### src/rtl/dmem_arbiter_if.sv
// Shared data-RAM bus bundle: both data masters, the arbiter and the single-port RAM.
interface dmem_arbiter_if #(
  parameter int bus_addr_data_width = 8
);
  logic                           m0_req;
  logic                           m0_we;
  logic [bus_addr_data_width-1:0] m0_addr;
  logic [7:0]                     m0_wdata;
  logic                           m0_gnt;
  logic [7:0]                     m0_rdata;
  logic                           m0_rvalid;

  logic                           m1_req;
  logic                           m1_we;
  logic [bus_addr_data_width-1:0] m1_addr;
  logic [7:0]                     m1_wdata;
  logic                           m1_gnt;
  logic [7:0]                     m1_rdata;
  logic                           m1_rvalid;

  logic                           dmem_re;
  logic                           dmem_we;
  logic [bus_addr_data_width-1:0] dmem_a;
  logic [7:0]                     dmem_w;
  logic [7:0]                     dmem_r;

  modport slave (
    input  m0_req, m0_we, m0_addr, m0_wdata,
    output m0_gnt, m0_rdata, m0_rvalid,
    input  m1_req, m1_we, m1_addr, m1_wdata,
    output m1_gnt, m1_rdata, m1_rvalid,
    output dmem_re, dmem_we, dmem_a, dmem_w,
    input  dmem_r
  );

  modport master (
    output m0_req, m0_we, m0_addr, m0_wdata,
    input  m0_gnt, m0_rdata, m0_rvalid,
    output m1_req, m1_we, m1_addr, m1_wdata,
    input  m1_gnt, m1_rdata, m1_rvalid,
    input  dmem_re, dmem_we, dmem_a, dmem_w,
    output dmem_r
  );
endinterface

### src/rtl/dmem_arbiter.sv
// Two-master arbiter for the single-port data RAM: one access per clock,
// round-robin tie-break, bounded bursts so neither master starves.
module dmem_arbiter #(
  parameter int bus_addr_data_width = 8,
  parameter int MAX_BURST           = 4
) (
  input logic           clk,
  input logic           rst,
  dmem_arbiter_if.slave bus
);
  localparam int            CW      = (MAX_BURST > 1) ? $clog2(MAX_BURST) : 1;
  localparam logic [CW-1:0] CNT_MAX = CW'(MAX_BURST - 1);

  typedef enum logic [1:0] {IDLE, OWN0, OWN1} state_t;

  state_t                         state, state_nx;
  logic [CW-1:0]                  cnt, cnt_nx;
  logic                           last, last_nx;
  logic                           gnt0, gnt1;
  logic [bus_addr_data_width-1:0] addr_sel;
  logic                           rv0_q, rv1_q;
  logic [7:0]                     rd0_q, rd1_q;

  always_ff @(posedge clk) begin
    if (rst) begin
      state <= IDLE;
      cnt   <= '0;
      last  <= 1'b1;
      rv0_q <= 1'b0;
      rv1_q <= 1'b0;
      rd0_q <= '0;
      rd1_q <= '0;
    end else begin
      state <= state_nx;
      cnt   <= cnt_nx;
      last  <= last_nx;
      rv0_q <= gnt0 && !bus.m0_we;
      rv1_q <= gnt1 && !bus.m1_we;
      if (gnt0 && !bus.m0_we) rd0_q <= bus.dmem_r;
      if (gnt1 && !bus.m1_we) rd1_q <= bus.dmem_r;
    end
  end

  always_comb begin
    state_nx = state;
    cnt_nx   = cnt;
    last_nx  = last;
    gnt0     = 1'b0;
    gnt1     = 1'b0;
    case (state)
      IDLE: begin
        if (bus.m0_req && (!bus.m1_req || last)) gnt0 = 1'b1;
        else if (bus.m1_req)                      gnt1 = 1'b1;
      end
      OWN0: begin
        if (bus.m0_req && !(bus.m1_req && cnt == CNT_MAX)) gnt0 = 1'b1;
        else if (bus.m1_req)                                gnt1 = 1'b1;
      end
      OWN1: begin
        if (bus.m1_req && !(bus.m0_req && cnt == CNT_MAX)) gnt1 = 1'b1;
        else if (bus.m0_req)                                gnt0 = 1'b1;
      end
      default: ;
    endcase
    if (rst) begin
      gnt0 = 1'b0;
      gnt1 = 1'b0;
    end

    if (gnt0) begin
      state_nx = OWN0;
      last_nx  = 1'b0;
      cnt_nx   = (state != OWN0) ? '0 : (cnt == CNT_MAX) ? cnt : cnt + 1'b1;
    end else if (gnt1) begin
      state_nx = OWN1;
      last_nx  = 1'b1;
      cnt_nx   = (state != OWN1) ? '0 : (cnt == CNT_MAX) ? cnt : cnt + 1'b1;
    end else begin
      state_nx = IDLE;
      cnt_nx   = '0;
    end
  end

  always_comb begin
    addr_sel     = '0;
    bus.dmem_re  = 1'b0;
    bus.dmem_we  = 1'b0;
    bus.dmem_w   = '0;
    if (gnt0) begin
      addr_sel    = bus.m0_addr;
      bus.dmem_w  = bus.m0_wdata;
      bus.dmem_we = bus.m0_we;
      bus.dmem_re = !bus.m0_we;
    end else if (gnt1) begin
      addr_sel    = bus.m1_addr;
      bus.dmem_w  = bus.m1_wdata;
      bus.dmem_we = bus.m1_we;
      bus.dmem_re = !bus.m1_we;
    end
    bus.dmem_a = addr_sel;
  end

  assign bus.m0_gnt   = gnt0;
  assign bus.m1_gnt   = gnt1;
  assign bus.m0_rdata = rd0_q;
  assign bus.m1_rdata = rd1_q;
  // A read registered just before reset is asserted must not surface during reset.
  assign bus.m0_rvalid = rv0_q && !rst;
  assign bus.m1_rvalid = rv1_q && !rst;
endmodule

### src/flat_wrapper.sv
// flat-port wrapper written by rule: the top's interface ports become plain ports
module dmem_arbiter_flat 
#(
  parameter int bus_addr_data_width = 8,
  parameter int MAX_BURST           = 4
)
  (clk, rst, bus_m0_req, bus_m0_we, bus_m0_addr, bus_m0_wdata, bus_m0_gnt, bus_m0_rdata, bus_m0_rvalid, bus_m1_req, bus_m1_we, bus_m1_addr, bus_m1_wdata, bus_m1_gnt, bus_m1_rdata, bus_m1_rvalid, bus_dmem_re, bus_dmem_we, bus_dmem_a, bus_dmem_w, bus_dmem_r);
  dmem_arbiter_if #(.bus_addr_data_width(bus_addr_data_width)) bus_i ();
  input logic clk;
  input logic rst;
  input wire logic [$bits(bus_i.m0_req)-1:0] bus_m0_req;
  input wire logic [$bits(bus_i.m0_we)-1:0] bus_m0_we;
  input wire logic [$bits(bus_i.m0_addr)-1:0] bus_m0_addr;
  input wire logic [$bits(bus_i.m0_wdata)-1:0] bus_m0_wdata;
  output wire logic [$bits(bus_i.m0_gnt)-1:0] bus_m0_gnt;
  output wire logic [$bits(bus_i.m0_rdata)-1:0] bus_m0_rdata;
  output wire logic [$bits(bus_i.m0_rvalid)-1:0] bus_m0_rvalid;
  input wire logic [$bits(bus_i.m1_req)-1:0] bus_m1_req;
  input wire logic [$bits(bus_i.m1_we)-1:0] bus_m1_we;
  input wire logic [$bits(bus_i.m1_addr)-1:0] bus_m1_addr;
  input wire logic [$bits(bus_i.m1_wdata)-1:0] bus_m1_wdata;
  output wire logic [$bits(bus_i.m1_gnt)-1:0] bus_m1_gnt;
  output wire logic [$bits(bus_i.m1_rdata)-1:0] bus_m1_rdata;
  output wire logic [$bits(bus_i.m1_rvalid)-1:0] bus_m1_rvalid;
  output wire logic [$bits(bus_i.dmem_re)-1:0] bus_dmem_re;
  output wire logic [$bits(bus_i.dmem_we)-1:0] bus_dmem_we;
  output wire logic [$bits(bus_i.dmem_a)-1:0] bus_dmem_a;
  output wire logic [$bits(bus_i.dmem_w)-1:0] bus_dmem_w;
  input wire logic [$bits(bus_i.dmem_r)-1:0] bus_dmem_r;
  assign bus_i.m0_req = bus_m0_req;
  assign bus_i.m0_we = bus_m0_we;
  assign bus_i.m0_addr = bus_m0_addr;
  assign bus_i.m0_wdata = bus_m0_wdata;
  assign bus_m0_gnt = bus_i.m0_gnt;
  assign bus_m0_rdata = bus_i.m0_rdata;
  assign bus_m0_rvalid = bus_i.m0_rvalid;
  assign bus_i.m1_req = bus_m1_req;
  assign bus_i.m1_we = bus_m1_we;
  assign bus_i.m1_addr = bus_m1_addr;
  assign bus_i.m1_wdata = bus_m1_wdata;
  assign bus_m1_gnt = bus_i.m1_gnt;
  assign bus_m1_rdata = bus_i.m1_rdata;
  assign bus_m1_rvalid = bus_i.m1_rvalid;
  assign bus_dmem_re = bus_i.dmem_re;
  assign bus_dmem_we = bus_i.dmem_we;
  assign bus_dmem_a = bus_i.dmem_a;
  assign bus_dmem_w = bus_i.dmem_w;
  assign bus_i.dmem_r = bus_dmem_r;
  dmem_arbiter #(.bus_addr_data_width(bus_addr_data_width), .MAX_BURST(MAX_BURST)) u_core (.clk(clk), .rst(rst), .bus(bus_i));
endmodule
### config.mk
export PLATFORM = ihp-sg13g2
export DESIGN_NAME = dmem_arbiter_flat
export DESIGN_NICKNAME = d
export VERILOG_FILES = /design/src/rtl/dmem_arbiter_if.sv /design/src/rtl/dmem_arbiter.sv /design/src/flat_wrapper.sv
export SDC_FILE = /design/constraint.sdc
export NUM_CORES = 1
export LEC_CHECK = 0
export ABC_AREA = 1
export CAP_MARGIN = 20
export CORE_ASPECT_RATIO = 0.9
export CORE_UTILIZATION = 35
export CTS_BUF_LIST = sg13g2_buf_8 sg13g2_buf_16
export DETAILED_ROUTE_END_ITERATION = 12
export DONT_BUFFER_PORTS = 1
export GPL_ROUTABILITY_DRIVEN = 0
export SYNTH_ARGS = -nofsm -noshare
export SYNTH_HDL_FRONTEND = slang
export SYNTH_SLANG_ARGS = --single-unit
### constraint.sdc
create_clock -name clk -period 2.02 [get_ports clk]
set_input_delay 0.303 -clock clk [delete_from_list [all_inputs] [get_ports clk]]
set_output_delay 0.303 -clock clk [all_outputs]
set_load 0.02 [all_outputs]
### ihp-sg13g2_excerpts/config.mk
# Excerpt of ihp-sg13g2/config.mk
# A value set with ?= is a default, which the design's own settings replace.
export DONT_USE_CELLS += \
sg13g2_lgcp_1 \
sg13g2_sighold \
sg13g2_slgcp_1 \
sg13g2_dfrbp_2
export IO_PLACER_V ?= Metal2
export IO_PLACER_H ?= Metal3
export CORE_MARGIN ?= 17.5
export PLACE_DENSITY ?= 0.65
export MIN_ROUTING_LAYER    ?= Metal2
export MAX_ROUTING_LAYER    ?= Metal5
### ihp-sg13g2_excerpts/tech.lef
# Excerpt of ihp-sg13g2/lef/sg13g2_tech.lef
LAYER Metal1
  TYPE ROUTING ;
  DIRECTION HORIZONTAL ;
  PITCH 0.42 ;
  WIDTH 0.16 ;
END Metal1
LAYER Metal2
  TYPE ROUTING ;
  DIRECTION VERTICAL ;
  PITCH 0.48 ;
  WIDTH 0.20 ;
END Metal2
LAYER Metal3
  TYPE ROUTING ;
  DIRECTION HORIZONTAL ;
  PITCH 0.42 ;
  WIDTH 0.20 ;
END Metal3
LAYER Metal4
  TYPE ROUTING ;
  DIRECTION VERTICAL ;
  PITCH 0.48 ;
  WIDTH 0.20 ;
END Metal4
LAYER Metal5
  TYPE ROUTING ;
  DIRECTION HORIZONTAL ;
  PITCH 0.42 ;
  WIDTH 0.20 ;
END Metal5
# Excerpt of ihp-sg13g2/lef/sg13g2_stdcell.lef
SITE CoreSite
  CLASS CORE ;
  SIZE 0.48 BY 3.78 ;
END CoreSite
### ihp-sg13g2_excerpts/setRC.tcl
# Excerpt of ihp-sg13g2/setRC.tcl
# Resistance in kohm and capacitance in pF, per um of wire. Final timing uses extracted values instead.
set_layer_rc -layer Metal2 -resistance 2.53519E-03 -capacitance 1.69121E-04
set_layer_rc -layer Metal3 -resistance 1.54329E-03 -capacitance 1.82832E-04
set_layer_rc -layer Metal4 -resistance 6.31424E-04 -capacitance 1.66454E-04
set_layer_rc -layer Metal5 -resistance 6.84051E-04 -capacitance 8.57431E-05
set_wire_rc -signal -resistance 2.07259E-03 -capacitance 1.73072E-04
set_wire_rc -clock -resistance 2.48603E-03 -capacitance 1.44812E-04
### ihp-sg13g2_excerpts/cells.lib
/* Parts of the Liberty data used for synthesis and timing (excerpt, values as in the source). It
   holds, for a selection of cell families, the type with the most total area after synthesis of the
   first run. It also covers part of the worst setup path after synthesis of the first run. Some of
   that path's arcs have their delay table, with only the index points near the path's slews and
   loads. Where several tables fit an arc's edges, the slowest sets its delay; tables that set no
   delay on this path are left out. Everything else is left out. */
/* ihp-sg13g2/lib/sg13g2_stdcell_typ_1p20V_25C.lib */
library (sg13g2_stdcell_typ_1p20V_25C) {
  delay_model : table_lookup;
  capacitive_load_unit (1,pf);
  leakage_power_unit : "1pW";
  time_unit : "1ns";
  voltage_unit : "1V";
  nom_temperature : 25;
  nom_voltage : 1.2;
  operating_conditions (sg13g2_stdcell_typ_1p20V_25C) {
    process : 1;
    temperature : 25;
    voltage : 1.2;
  }
  lu_table_template (TIMING_DELAY_7x7ds1) {
    variable_1 : input_net_transition;
    variable_2 : total_output_net_capacitance;
  }
  cell (sg13g2_buf_8) {
    area : 23.5872;
    pin (X) {
      direction : "output";
      function : "A";
      max_capacitance : 2.4;
      timing () {
        related_pin : "A";
        timing_sense : positive_unate;
        timing_type : combinational;
        cell_fall (TIMING_DELAY_7x7ds1) {
          index_1 ("0.0186, 0.0966, 0.174");
          index_2 ("0.001, 0.1872, 0.312");
          values ( \
            "0.0630408, 0.128584, 0.164302", \
            "0.100198, 0.166951, 0.202729", \
            "0.124937, 0.193854, 0.229647" \
          );
        }
      }
    }
    pin (A) {
      direction : "input";
      capacitance : 0.00856578;
    }
  }
  cell (sg13g2_dfrbpq_1) {
    area : 48.9888;
    cell_leakage_power : 510.516;
    pin (Q) {
      direction : "output";
      function : "IQ";
      max_capacitance : 0.3;
    }
    pin (CLK) {
      direction : "input";
      capacitance : 0.00276968;
    }
    pin (D) {
      direction : "input";
      capacitance : 0.00141962;
    }
    pin (RESET_B) {
      direction : "input";
      capacitance : 0.00508666;
    }
    ff (IQ,IQN) {
      clear : "RESET_B'";
      clocked_on : "CLK";
      next_state : "D";
    }
  }
  cell (sg13g2_nand2_1) {
    area : 7.2576;
    cell_leakage_power : 81.2456;
    pin (Y) {
      direction : "output";
      function : "!(A*B)";
      max_capacitance : 0.3;
    }
    pin (A) {
      direction : "input";
      capacitance : 0.00288593;
    }
    pin (B) {
      direction : "input";
      capacitance : 0.00297812;
    }
  }
  cell (sg13g2_nand2_2) {
    area : 10.8864;
    pin (Y) {
      direction : "output";
      function : "!(A*B)";
      max_capacitance : 0.6;
      timing () {
        related_pin : "A";
        timing_sense : negative_unate;
        timing_type : combinational;
        cell_rise (TIMING_DELAY_7x7ds1) {
          index_1 ("0.0186, 0.0966, 0.174");
          index_2 ("0.001, 0.0468");
          values ( \
            "0.0204448, 0.0866931", \
            "0.0389719, 0.129352", \
            "0.0479238, 0.162963" \
          );
        }
      }
    }
    pin (A) {
      direction : "input";
      capacitance : 0.00559162;
    }
    pin (B) {
      direction : "input";
      capacitance : 0.00571313;
    }
  }
  cell (sg13g2_nor2_2) {
    area : 10.8864;
    pin (Y) {
      direction : "output";
      function : "!(A+B)";
      max_capacitance : 0.3;
      timing () {
        related_pin : "A";
        timing_sense : negative_unate;
        timing_type : combinational;
        cell_rise (TIMING_DELAY_7x7ds1) {
          index_1 ("0.0186, 0.0966");
          index_2 ("0.001, 0.0234, 0.039");
          values ( \
            "0.0393946, 0.106203, 0.15156", \
            "0.0627281, 0.136898, 0.183051" \
          );
        }
      }
    }
    pin (A) {
      direction : "input";
      capacitance : 0.00580332;
    }
    pin (B) {
      direction : "input";
      capacitance : 0.00560432;
    }
  }
  cell (sg13g2_nor2b_1) {
    area : 9.072;
    cell_leakage_power : 130.258;
    pin (Y) {
      direction : "output";
      function : "!(A+!B_N)";
      max_capacitance : 0.3;
    }
    pin (A) {
      direction : "input";
      capacitance : 0.00292348;
    }
    pin (B_N) {
      direction : "input";
      capacitance : 0.00226593;
    }
  }
  cell (sg13g2_o21ai_1) {
    area : 9.072;
    pin (Y) {
      direction : "output";
      function : "!((A1+A2)*B1)";
      max_capacitance : 0.3;
      timing () {
        related_pin : "B1";
        timing_sense : negative_unate;
        timing_type : combinational;
        when : "(!A1 * A2)";
        cell_fall (TIMING_DELAY_7x7ds1) {
          index_1 ("0.0186, 0.0966, 0.174");
          index_2 ("0.001, 0.0234");
          values ( \
            "0.0305325, 0.125421", \
            "0.0513187, 0.164905", \
            "0.0623565, 0.198658" \
          );
        }
      }
    }
    pin (A1) {
      direction : "input";
      capacitance : 0.00337155;
    }
    pin (A2) {
      direction : "input";
      capacitance : 0.0033406;
    }
    pin (B1) {
      direction : "input";
      capacitance : 0.00320963;
    }
  }
}
# Yosys cells after proc, flatten, opt, wreduce, memory -nomap -nowiden
# Cells that the tools add are included.
[op_classes]
n_addsub = 1
mux = 29
reduce_logical = 19
eq_ne = 5
[ops]
columns = ["operator", "n"]
rows = [
  ["$mux 8", 4],
  ["$mux 1", 17],
  ["$mux 2", 6],
  ["$logic_and 1x1->1", 9],
  ["$logic_not 1->1", 6],
  ["$pmux 1 s3", 2],
  ["$eq 2x2->1 const B", 2],
  ["$add 2x1->2 const B", 1],
  ["$eq 2x1->1 const B", 1],
  ["$logic_not 2->1", 1],
  ["$ne 2x1->1 const B", 1],
  ["$ne 2x2->1 const B", 1],
  ["$reduce_bool 2->1", 1],
  ["$reduce_or 2->1", 1],
  ["$logic_or 1x1->1", 1],
]
[totals]
ff_bits = 23
wordCells = 62
output_inout_bits = 38

# Depth between registers and ports, before layout
# Gate-level depths: netlist of the first run.
[depth]
depth_word = 9
ltp_mapped = 11
ltp_nobuf = 10

# Least setup slack after synthesis of the first run
# Ideal clock, no wire load.
[synth_timing]
kind = "input-to-output"
start = "in bus_m0_req"
end = "out bus_dmem_a[0]"
t_arrival_ns = 0.921
cell_stages = 9
setup_slack_ns = 0.796
path_buffers = 2
cell_sequence = "nor2b_2 nor2_1 nor2_2 nand2_2 and2_1 buf_8 buf_16 nand2_2 o21ai_1"
[synth_via]
elab_chain_cells = 8
elab_cells_between_ends = 18
[synth_rtl]
columns = ["item", "line", "rtl"]
rows = [
  ["start, declared", "flat_wrapper.sv:11", "input wire logic [$bits(bus_i.m0_req)-1:0] bus_m0_req;"],
  ["$logic_and 1x1->1", "dmem_arbiter.sv:60", "if (bus.m1_req && !(bus.m0_req && cnt == CNT_MAX)) gnt1 = 1'b1;"],
  ["$logic_not 1->1", "dmem_arbiter.sv:60", ""],
  ["$logic_and 1x1->1", "dmem_arbiter.sv:60", ""],
  ["$mux 1", "dmem_arbiter.sv:60", ""],
  ["$pmux 1 s3 *", "dmem_arbiter.sv:50", "case (state)"],
  ["$mux 1 *", "dmem_arbiter.sv:65", "if (rst) begin"],
  ["net bus_m1_gnt", "flat_wrapper.sv:22", "output wire logic [$bits(bus_i.m1_gnt)-1:0] bus_m1_gnt;"],
  ["$mux 8 *", "dmem_arbiter.sv:94", "end else if (gnt1) begin"],
  ["$mux 8 *", "dmem_arbiter.sv:89", "if (gnt0) begin"],
  ["end, declared", "flat_wrapper.sv:27", "output wire logic [$bits(bus_i.dmem_a)-1:0] bus_dmem_a;"],
]
# Mark *: on every way through the listed nets, which the timed path passes. The rest lies on a longest branch.

# Worst setup path after layout of the first run
[layout_timing]
start = "reg u_core.cnt[0]"
end = "out bus_dmem_a[1]"
[layout_via]
elab_chain_cells = 9
elab_cells_between_ends = 17
[layout_rtl]
columns = ["item", "line", "rtl"]
rows = [
  ["start, declared", "dmem_arbiter.sv:17", "logic [CW-1:0] cnt, cnt_nx;"],
  ["start signal, assigned", "dmem_arbiter.sv:35", "cnt <= cnt_nx;"],
  ["$eq 2x2->1 *", "dmem_arbiter.sv:56, dmem_arbiter.sv:60", ""],
  ["$logic_and 1x1->1 (on tied branches)", "dmem_arbiter.sv:60, dmem_arbiter.sv:56", ""],
  ["$logic_not 1->1 (on tied branches)", "dmem_arbiter.sv:60, dmem_arbiter.sv:56", ""],
  ["$logic_and 1x1->1 (on tied branches)", "dmem_arbiter.sv:60, dmem_arbiter.sv:56", ""],
  ["$mux 1 (on tied branches)", "dmem_arbiter.sv:60, dmem_arbiter.sv:56", ""],
  ["$pmux 1 s3 *", "dmem_arbiter.sv:50", ""],
  ["$mux 1 *", "dmem_arbiter.sv:65", ""],
  ["net bus_m1_gnt", "flat_wrapper.sv:22", ""],
  ["$mux 8 *", "dmem_arbiter.sv:94", ""],
  ["$mux 8 *", "dmem_arbiter.sv:89", ""],
]
# Marked as above.

# Cells and area after synthesis of the first run, for the excerpt's cell types
[synth_cells_by_type]
columns = ["lib_cell", "n", "area_um2"]
rows = [
  ["dfrbpq_1", 23, 1126.7],
  ["nand2_1", 40, 290.3],
  ["nand2_2", 20, 217.7],
  ["nor2b_1", 20, 181.4],
  ["o21ai_1", 17, 154.2],
  ["buf_8", 2, 47.2],
  ["nor2_2", 2, 21.8],
  ["other types (17)", 78, 671.3],
  ["total", 202, 2710.7],
]

# Slew, load and delay along the worst setup path after synthesis of the first run
# Ideal clock, no wire load.
[synth_launch]
kind = "input-to-output"
input_arrival_ns = 0.3030
[synth_arcs]
columns = ["lib_cell", "pins", "edge_in_out", "input_transition_ns", "load_cap_pF", "cell_delay_ns", "out_arrival_ns"]
rows = [
  ["nor2b_2", "B_N to Y", "rise to rise", 0.0000, 0.0030, 0.0754, 0.3784],
  ["nor2_1", "B to Y", "rise to fall", 0.0360, 0.0058, 0.0391, 0.4175],
  ["nor2_2", "A to Y", "fall to rise", 0.0330, 0.0057, 0.0580, 0.4754],
  ["nand2_2", "A to Y", "rise to fall", 0.0453, 0.0089, 0.0536, 0.5290],
  ["and2_1", "A to X", "fall to fall", 0.0434, 0.0084, 0.0857, 0.6147],
  ["buf_8", "A to X", "fall to fall", 0.0373, 0.0423, 0.0865, 0.7013],
  ["buf_16", "A to X", "fall to fall", 0.0318, 0.0695, 0.0816, 0.7829],
  ["nand2_2", "A to Y", "fall to rise", 0.0293, 0.0033, 0.0265, 0.8094],
  ["o21ai_1", "B1 to Y", "rise to fall", 0.0190, 0.0200, 0.1112, 0.9206],
]
[synth_capture]
t_arrival_ns = 0.9206
required_ns = 1.7170
setup_slack_ns = 0.7964

==> flow_summary.json, run 1 <==
{
  "status": "complete, no violations",
  "clk_latency_ns": 0.14,
  "synth_top_cell_area_share_pct": 41.57,
  "hold_end": "u_core.bus.m0_rdata[0]",
  "arrival_ns": 1.32,
  "syn-mean-instance-area_um2": 13.42,
  "critPathMaxFanout": 8,
  "io_pins": 84,
  "path_class": "flip-flop to output pin",
  "synth_seq_cells": 23,
  "cts-buffers-inserted": 5,
  "area_delta_synth_final_pct": 7.363,
  "slowest_delay_ns": 0.22,
  "crit_family": "simple AND/OR/NAND/NOR gates",
  "cts_tree": "done",
  "path_depth": 9,
  "yosysWarnings": 1,
  "required_ns": 1.72,
  "r2r_slack_ns": 0.79,
  "yosysUniqueCellTypes": 24,
  "grt_max_degree": 13,
  "tns_ns": 0,
  "drive_gt1_share_pct": 14.29,
  "path_buf_inv": 2,
  "worstMarginPinSlew_ns": 0.2840,
  "seq_area_frac_synth_pct": 41.57,
  "worst_hold_path.num_cells": 2,
  "pwr-share-comb_pct": 12.2,
  "grt-ovfl-total": 0,
  "vias_per_cell": 5.143,
  "r2r-start": "u_core.state[1]",
  "cts_hold_buf": 0,
  "power_frac_clock_pct": 26.7,
  "crit_slowest_cell": "dfrbpq_1",
  "worst_hold_slack_ns": 0.2551,
  "rows": 21,
  "cts-root-buf": "buf_8",
  "grt_pass1_wl_um": 8280,
  "core_um2": 7316,
  "h-tree-depth": 2,
  "die_y_um": 118.5,
  "switchingPower_mw": 0.2193,
  "setup_viol": 0,
  "yosys-top-cells-count": "nand2_1 (40), inv_1 (31), dfrbpq_1 (23)",
  "synth.most_common_cell": "nand2_1",
  "max_freq_mhz": 616.2,
  "antenna_found_initial": 0,
  "ctsLongestPathBuffers": 2,
  "drv_cap": 0,
  "irDropWorstVdd_uv": 2755,
  "hold_viol_final": 0,
  "initial_core_util_pct": 37.05,
  "fin_ws_ns": 0.3970,
  "min_period_over_period_pct": 80.34,
  "r2r-end": "u_core.bus.m0_rdata[5]",
  "finalCriticalPeriod_ns": 1.623,
  "yosysTopAreaCell": "dfrbpq_1",
  "drt_wl_total_um": 5325,
  "die_w_um": 127.8,
  "cts.sinks": 23,
  "port_buffers": 0,
  "drc": 0,
  "holdCritPathClass": "primary input to flip-flop",
  "crit_path_end_kind": "output pin",
  "via_count": 1188,
  "netSwitchingFraction_pct": 20.00,
  "dieArea_um2": 15140,
  "finalNetCount": 278,
  "clk_pin_slew_ns": 0.03,
  "firstDrtPassIters": 4,
  "slew_headroom_pct": 88.68,
  "drtIter0Drc": 34,
  "drtAntennaViolNets": 0,
  "crit_chain": "nand3_1 > nand2_1 > nand2_1 > nand2_2 > and2_1 > buf_2 > buf_2 > nand2_2 > o21ai_1",
  "drv_slew": 0,
  "pre_cts_slack_ns": 0.4857,
  "critPathLaunchType": "flip-flop",
  "grt_usage_pct": 5.031,
  "r2r_cells": 9,
  "synth.area.top_cells": "dfrbpq_1 (42%), nand2_1 (11%), nand2_2 (8.0%)",
  "wl_per_cell_um": 23.05,
  "fin_worst_skew_ns": 0.001678,
  "internal_power_mw": 0.8770,
  "syn_inst": 202,
  "p_leak_nw": 283.0,
  "taps": 0,
  "grt_pass1_vias": 1236,
  "power_density_nw_per_um2": 376.8,
  "p_seq_share_pct": 61.1,
  "cts_setup_buffers": 0,
  "hpwl_um": 4616,
  "synth_ff_type": "dfrbpq_1",
  "drv_fanout": 0,
  "min-delay-start": "bus_dmem_r[0]",
  "syn-cell-area_um2": 2711,
  "diodes": 0,
  "rsz0062_at_grt": "no",
  "ctsResizeCount": 0
}
logic make-up after synthesis:
group           share of synthesized area [%]
buf+inv                                 13.45
other cells                            0.2677
flops                                   41.57
compound gates                          7.564
simple gates                            37.15
sequential cells by signal, summed over array words and instances (netlist names):
name	cells
u_core.bus.m0_rdata	8
u_core.cnt	2
u_core.rv0_q	1
u_core.state	2
u_core.last	1
u_core.bus.m1_rdata	8
u_core.rv1_q	1
power groups by stage:
stage / Clock (mW) / Sequential, mW / Combinational (mW)
final: 0.293 / 0.670 / 0.134
after global routing: 0.319 / 0.672 / 0.152
after CTS: 0.302 / 0.671 / 0.136
after detailed placement: 0 / 0.676 / 0.135
after global placement: 0 / 0.676 / 0.133
after floorplan: 0 / 0.671 / 0.129
metrics by stage:
stage                     cell area (µm²)  util, %  cells  total power [mW]
after global routing                 2910    39.78    231             1.144
final                                2910    39.78    231             1.097
after global placement               2787    38.10    225            0.8093
after floorplan                      2870        -    224            0.8000
after CTS                            2910    39.78    231             1.108
after detailed placement             2787    38.10    225            0.8111
layer usage:
metal / GRT usage, % / routed length (µm) / share of wire [%] / vias to the layer above
Metal3: 7.744 / 2308 / 43 / 12
Metal5: 0 / 0 / 0 / -
Metal1: - / - / - / 672
Metal4: 0 / 30 / 0.56 / 0
Metal2: 12.95 / 2986 / 56 / 504
cells in the final DEF (no fill, tap or decap), drive strengths merged:
cell type / n
buf: 16
o21ai: 17
nand3: 6
nand2b: 9
nand2: 60
nand3b: 1
and2: 2
nor2b: 21
dfrbpq: 23
tiehi: 23
inv: 34
a21oi: 5
nand4: 8
nor2: 6
layout make-up:
cell class,instances,area [µm²]
clock buffer,5,117.9
sequential,23,1127
fill,481,4405
multi-input combinational,135,1212
timing repair buffer,11,83.46
tie,23,166.9
inverter,33,197.8
clock inverter,1,5.443
worst max-delay path by stage:
stage                    start             to  slack, ns
2_1_floorplan       bus_m0_req  bus_dmem_a[0]       0.80
3_3_place_gp        bus_m1_req  bus_dmem_a[0]       0.52
3_5_place_dp        bus_m1_req  bus_dmem_a[2]       0.49
4_1_cts          u_core.cnt[0]  bus_dmem_a[2]       0.38
5_1_grt        u_core.state[1]  bus_dmem_a[5]       0.25
6_report         u_core.cnt[0]  bus_dmem_a[1]       0.40
No activity file was read; power rests on OpenSTA's default activity.
==> run 2: changes to the inputs <==
==> constraint.sdc (replaced) <==
create_clock -name clk -period 1.3 [get_ports clk]
set_input_delay 0.195 -clock clk [delete_from_list [all_inputs] [get_ports clk]]
set_output_delay 0.195 -clock clk [all_outputs]
set_load 0.02 [all_outputs]
==> flow_summary.json, run 2 (synthesis results as in run 1) <==
{
  "r2r-start": "u_core.state[1]",
  "drtIter0Drc": 57,
  "setup_viol": 0,
  "cts-buffers-inserted": 5,
  "internal_power_mw": 1.406,
  "arrival_ns": 1.10,
  "dp.cells": 231,
  "fillers": 460,
  "min_period_over_period_pct": 99.53,
  "dieArea_um2": 15140,
  "pre_cts_slack_ns": 0.07596,
  "cts-root-buf": "buf_8",
  "crit_path_end_kind": "output pin",
  "finalCriticalPeriod_ns": 1.294,
  "final_cell_mix": "nand2_1 (38), inv_1 (32), tiehi (23)",
  "placed_area_um2": 2872,
  "wl_metal4_um": 28,
  "power_frac_clock_pct": 26.0,
  "power_density_nw_per_um2": 553.0,
  "die_w_um": 127.8,
  "rows": 21,
  "drv_cap": 0,
  "grt_pass1_wl_um": 8272,
  "dr_wl_metal3_um": 2412,
  "path_class": "flip-flop to output pin",
  "final-instance-count-excl-fill": 253,
  "r2r_cells": 13,
  "diodes": 0,
  "grt_usage_pct": 5.045,
  "hold_viol_final": 0,
  "cts_hold_buf": 0,
  "critPathMaxFanout": 8,
  "irDropWorstVdd_uv": 9051,
  "r2r-end": "u_core.last",
  "drive_gt1_share_pct": 19.76,
  "pwr-share-comb_pct": 15.0,
  "status": "complete, no violations",
  "drt_wl_total_um": 5606,
  "grt_pass1_vias": 1309,
  "p_seq_share_pct": 59.0,
  "hpwl_um": 4631,
  "worst_hold_path.num_cells": 2,
  "clk_pin_slew_ns": 0.03,
  "firstDrtPassIters": 4,
  "required_ns": 1.11,
  "stdcell_area_um2": 3190,
  "wl_per_cell_um": 22.16,
  "area_delta_synth_final_pct": 17.67,
  "antenna_found_initial": 0,
  "io_pins": 84,
  "cts_tree": "done",
  "grt-ovfl-total": 0,
  "h-tree-depth": 2,
  "drv_fanout": 0,
  "max_freq_mhz": 772.9,
  "holdCritPathClass": "primary input to flip-flop",
  "taps": 0,
  "fin_worst_skew_ns": 0.001481,
  "drc": 0,
  "finalNetCount": 300,
  "core_um2": 7316,
  "port_buffers": 0,
  "initial_core_util_pct": 37.05,
  "switchingPower_mw": 0.3579,
  "ctsLongestPathBuffers": 2,
  "grt_max_degree": 13,
  "r2r_slack_ns": 0.04,
  "vias_per_cell": 5.000,
  "rsz0062_at_grt": "yes",
  "clk_latency_ns": 0.14,
  "wl_metal2_um": 3164,
  "worst_hold_slack_ns": 0.1434,
  "fin_ws_ns": 0.006174,
  "worstMarginPinSlew_ns": 0.2850,
  "hold_end": "u_core.bus.m0_rdata[5]",
  "critPathLaunchType": "flip-flop",
  "cts.sinks": 23,
  "slew_headroom_pct": 88.64,
  "die_y_um": 118.5,
  "drtAntennaViolNets": 0,
  "via_count": 1265,
  "p_leak_nw": 273.1,
  "drv_slew": 0,
  "netSwitchingFraction_pct": 20.29,
  "min-delay-start": "bus_dmem_r[5]",
  "layout_commonest_cell": "nand2_1"
}
==> run 2: changes by cell type in the layout (fill, tap and decap cells not counted), sizes merged <==
cell	delta
buf	+22
==> run 2: cell type report <==
type                    instances  area (µm²)  share of cell area [%]
tie cells                      23       166.9                   5.233
clock inverters                 1       5.443                  0.1706
inverters                      33       197.8                   6.200
flip-flops and latches         23        1132                   35.49
multi-input cells             135        1232                   38.62
repair buffers                 33       337.5                   10.58
clock buffers                   5       117.9                   3.697
==> run 2: critical path, cell delays in order (launching register included) <==
cell and delay, ns:
dfrbpq_2 0.19, nand2b_2 0.12, nor2_1 0.07, nor2_1 0.05
nand2_2 0.04, nand2_2 0.12, buf_8 0.12, o21ai_1 0.24
==> run 2: power by group through the flow <==
stage | logic (mW) | registers (mW) | clock network (mW)
6_report | 0.264 | 1.04 | 0.459
5_1_grt | 0.290 | 1.05 | 0.503
4_1_cts | 0.229 | 1.04 | 0.474
3_5_place_dp | 0.223 | 1.05 | 0
3_3_place_gp | 0.221 | 1.05 | 0
2_1_floorplan | 0.200 | 1.04 | 0
==> run 2: how the worst max path moves through the flow <==
stage | slack (ns) | start | cells after the start | endpoint
after floorplan | 0.27 | u_core.cnt[0] | 10 | bus_dmem_a[0]
after global placement | 0.10 | u_core.cnt[1] | 9 | bus_dmem_a[2]
after detailed placement | 0.08 | u_core.state[1] | 7 | bus_dmem_a[2]
after CTS | 0.0003 | u_core.cnt[0] | 10 | bus_dmem_a[2]
after global routing | -0.09 | u_core.cnt[0] | 7 | bus_dmem_a[4]
final | 0.006 | u_core.state[1] | 7 | bus_dmem_a[1]
==> run 2: timing repair <==
| item | in CTS | in global routing |
|---|---|---|
| resized for setup | 7 | 10 |
| pin swaps | 3 | 6 |
| setup buffers | 3 | 13 |
| endpoints found under the hold margin | 0 | 0 |
| setup endpoints to repair | 17 | 17 |
==> run 2: stage by stage <==
stage / utilization (%) / setup TNS (ns) / power, mW
5_1_grt: 43.60 / -1.119 / 1.839
4_1_cts: 41.49 / 0 / 1.746
2_1_floorplan: - / 0 / 1.243
6_report: 43.60 / 0 / 1.764
3_3_place_gp: 39.26 / 0 / 1.270
3_5_place_dp: 39.26 / 0 / 1.273
==> run 2: layer usage <==
layer | GRT usage (%) | vias to the layer above | part of all wire [%]
Metal1 | - | 715 | -
Metal2 | 12.54 | 542 | 56
Metal3 | 8.105 | 8 | 43
Metal4 | 0 | 0 | 0.50
Metal5 | 0 | - | 0
==> run 3: changes to the inputs <==
--- a/config.mk
+++ b/config.mk
@@ -13,6 +13,7 @@
 export DETAILED_ROUTE_END_ITERATION = 12
 export DONT_BUFFER_PORTS = 1
 export GPL_ROUTABILITY_DRIVEN = 0
+export REMOVE_ABC_BUFFERS = 1
 export SYNTH_ARGS = -nofsm -noshare
 export SYNTH_HDL_FRONTEND = slang
 export SYNTH_SLANG_ARGS = --single-unit
==> flow_summary.json, run 3 (synthesis results as in run 1) <==
{
  "drc": 0,
  "drive_gt1_share_pct": 27.38,
  "drv_slew": 0,
  "drv_fanout": 0,
  "setup_viol": 0,
  "final_cell_mix": "inv_1 (32), nand2_1 (31), nand2_2 (29)",
  "switchingPower_mw": 0.3562,
  "grt.busiest_layer": "Metal2",
  "cts_tree": "done",
  "drtAntennaViolNets": 0,
  "p_seq_share_pct": 58.8,
  "vias_per_cell": 4.947,
  "taps": 0,
  "crit_chain": "nand3_1 > nand2_1 > nand2_1 > nand2_2 > and2_2 > buf_8 > nand2_2 > o21ai_1 > buf_2",
  "min_period_over_period_pct": 99.08,
  "grt-ovfl-total": 0,
  "cts-root-buf": "buf_8",
  "firstDrtPassIters": 4,
  "core_um2": 7316,
  "rows": 21,
  "clk_latency_ns": 0.14,
  "drv_cap": 0,
  "status": "complete, no violations",
  "layout_commonest_cell": "inv_1",
  "pwr-share-comb_pct": 16.0,
  "grt_max_degree": 13,
  "power_mw": 1.775,
  "die_y_um": 118.5,
  "crit_path_end_kind": "output pin",
  "grt_pass1_wl_um": 8647,
  "hpwl_um": 4903,
  "wl_per_cell_um": 22.36,
  "slowest_delay_ns": 0.20,
  "finalNetCount": 310,
  "cts-buffers-inserted": 5,
  "via_count": 1301,
  "irDropWorstVdd_uv": 4870,
  "fillers": 485,
  "p_leak_nw": 261.8,
  "clk_pin_slew_ns": 0.03,
  "r2r-start": "u_core.cnt[0]",
  "grt_pass1_vias": 1293,
  "initial_core_util_pct": 37.05,
  "area_delta_synth_final_pct": 21.62,
  "required_ns": 1.11,
  "critPathLaunchType": "flip-flop",
  "internal_power_mw": 1.418,
  "drt_wl_total_um": 5880,
  "min-delay-start": "bus_dmem_r[5]",
  "hold_viol_final": 0,
  "use_metal2_pct": 13.54,
  "critPathMaxFanout": 8,
  "drtIter0Drc": 50,
  "antenna_found_initial": 0,
  "path_class": "flip-flop to output pin",
  "stdcell_area_um2": 3297,
  "grt_usage_pct": 5.270,
  "io_pins": 84,
  "slew_headroom_pct": 92.14,
  "worstMarginPinSlew_ns": 0.1970,
  "globalRoutemetal3Util_pct": 8.129,
  "die_w_um": 127.8,
  "arrival_ns": 1.09,
  "max_freq_mhz": 776.4,
  "port_buffers": 0,
  "holdCritPathClass": "primary input to flip-flop",
  "rsz0062_at_grt": "yes",
  "finalCriticalPeriod_ns": 1.288,
  "placed_area_um2": 2956,
  "grt_util_metal4_pct": 0,
  "ctsLongestPathBuffers": 2,
  "power_density_nw_per_um2": 538.3,
  "netSwitchingFraction_pct": 20.07,
  "diodes": 0,
  "power_frac_clock_pct": 25.3,
  "h-tree-depth": 2,
  "dieArea_um2": 15140,
  "cts.sinks": 23,
  "crit_start": "u_core.cnt[0]",
  "fin_worst_skew_ns": 0.001365,
  "crit_slowest_cell": "dfrbpq_2"
}
## run 3: per-stage QoR
| stage | TNS, ns | instances | hold slack (ns) | setup WS, ns | utilization (%) |
|---|---|---|---|---|---|
| after CTS | -0.01298 | 254 | 0.1400 | -0.01072 | 42.76 |
| final | 0 | 263 | 0.1453 | 0.01199 | 45.06 |
| after floorplan | -0.1904 | 214 | 0.2863 | -0.02312 | - |
| after global routing | -1.168 | 263 | 0.1353 | -0.09003 | 45.06 |
| after detailed placement | 0 | 247 | 0.2919 | 0.04391 | 40.40 |
| after global placement | 0 | 247 | 0.2898 | 0.06672 | 40.40 |
## run 3: final timing paths
path,end,slack (ns),cells after the start
setup / recovery,bus_dmem_w[4],0.01,9
setup reg to reg,u_core.bus.m1_rdata[4],0.10,10
hold / removal,u_core.bus.m0_rdata[5],0.15,2
hold reg to reg,u_core.cnt[1],0.33,2
## run 3: repair_timing
action,4_1_cts,5_1_grt
hold buffers,0,0
pin swaps,1,2
setup buffers,1,9
endpoints found under the setup margin,17,19
resized for setup,19,25
## run 3: area by class of cell
class                   count  area, µm²  area share [%]
clock buffers               5      117.9           3.577
clock inverters             1      5.443          0.1651
inverters                  33      197.8           5.999
repair buffers             43      422.8           12.82
flip-flops and latches     23       1134           34.40
multi-input cells         135       1252           37.97
tie cells                  23      166.9           5.063
## run 3: per-layer routing
layer | up-vias | wire (µm)
Metal4 | 0 | 87
Metal3 | 17 | 2379
Metal5 | - | 0
Metal2 | 550 | 3413
Metal1 | 734 | -
## run 3: power by group through the flow
stage / Combinational (mW) / Clock [mW] / Sequential, mW
2_1_floorplan: 0.169 / 0 / 1.04
3_3_place_gp: 0.230 / 0 / 1.05
3_5_place_dp: 0.235 / 0 / 1.05
4_1_cts: 0.247 / 0.464 / 1.04
5_1_grt: 0.310 / 0.493 / 1.05
6_report: 0.283 / 0.449 / 1.04
## run 3: critical path, delay by kind of cell, from the launching register on
family | cells | cell delay (ns)
compound gates | 1 | 0.05
buf+inv | 2 | 0.23
flops | 1 | 0.20
simple gates | 6 | 0.46
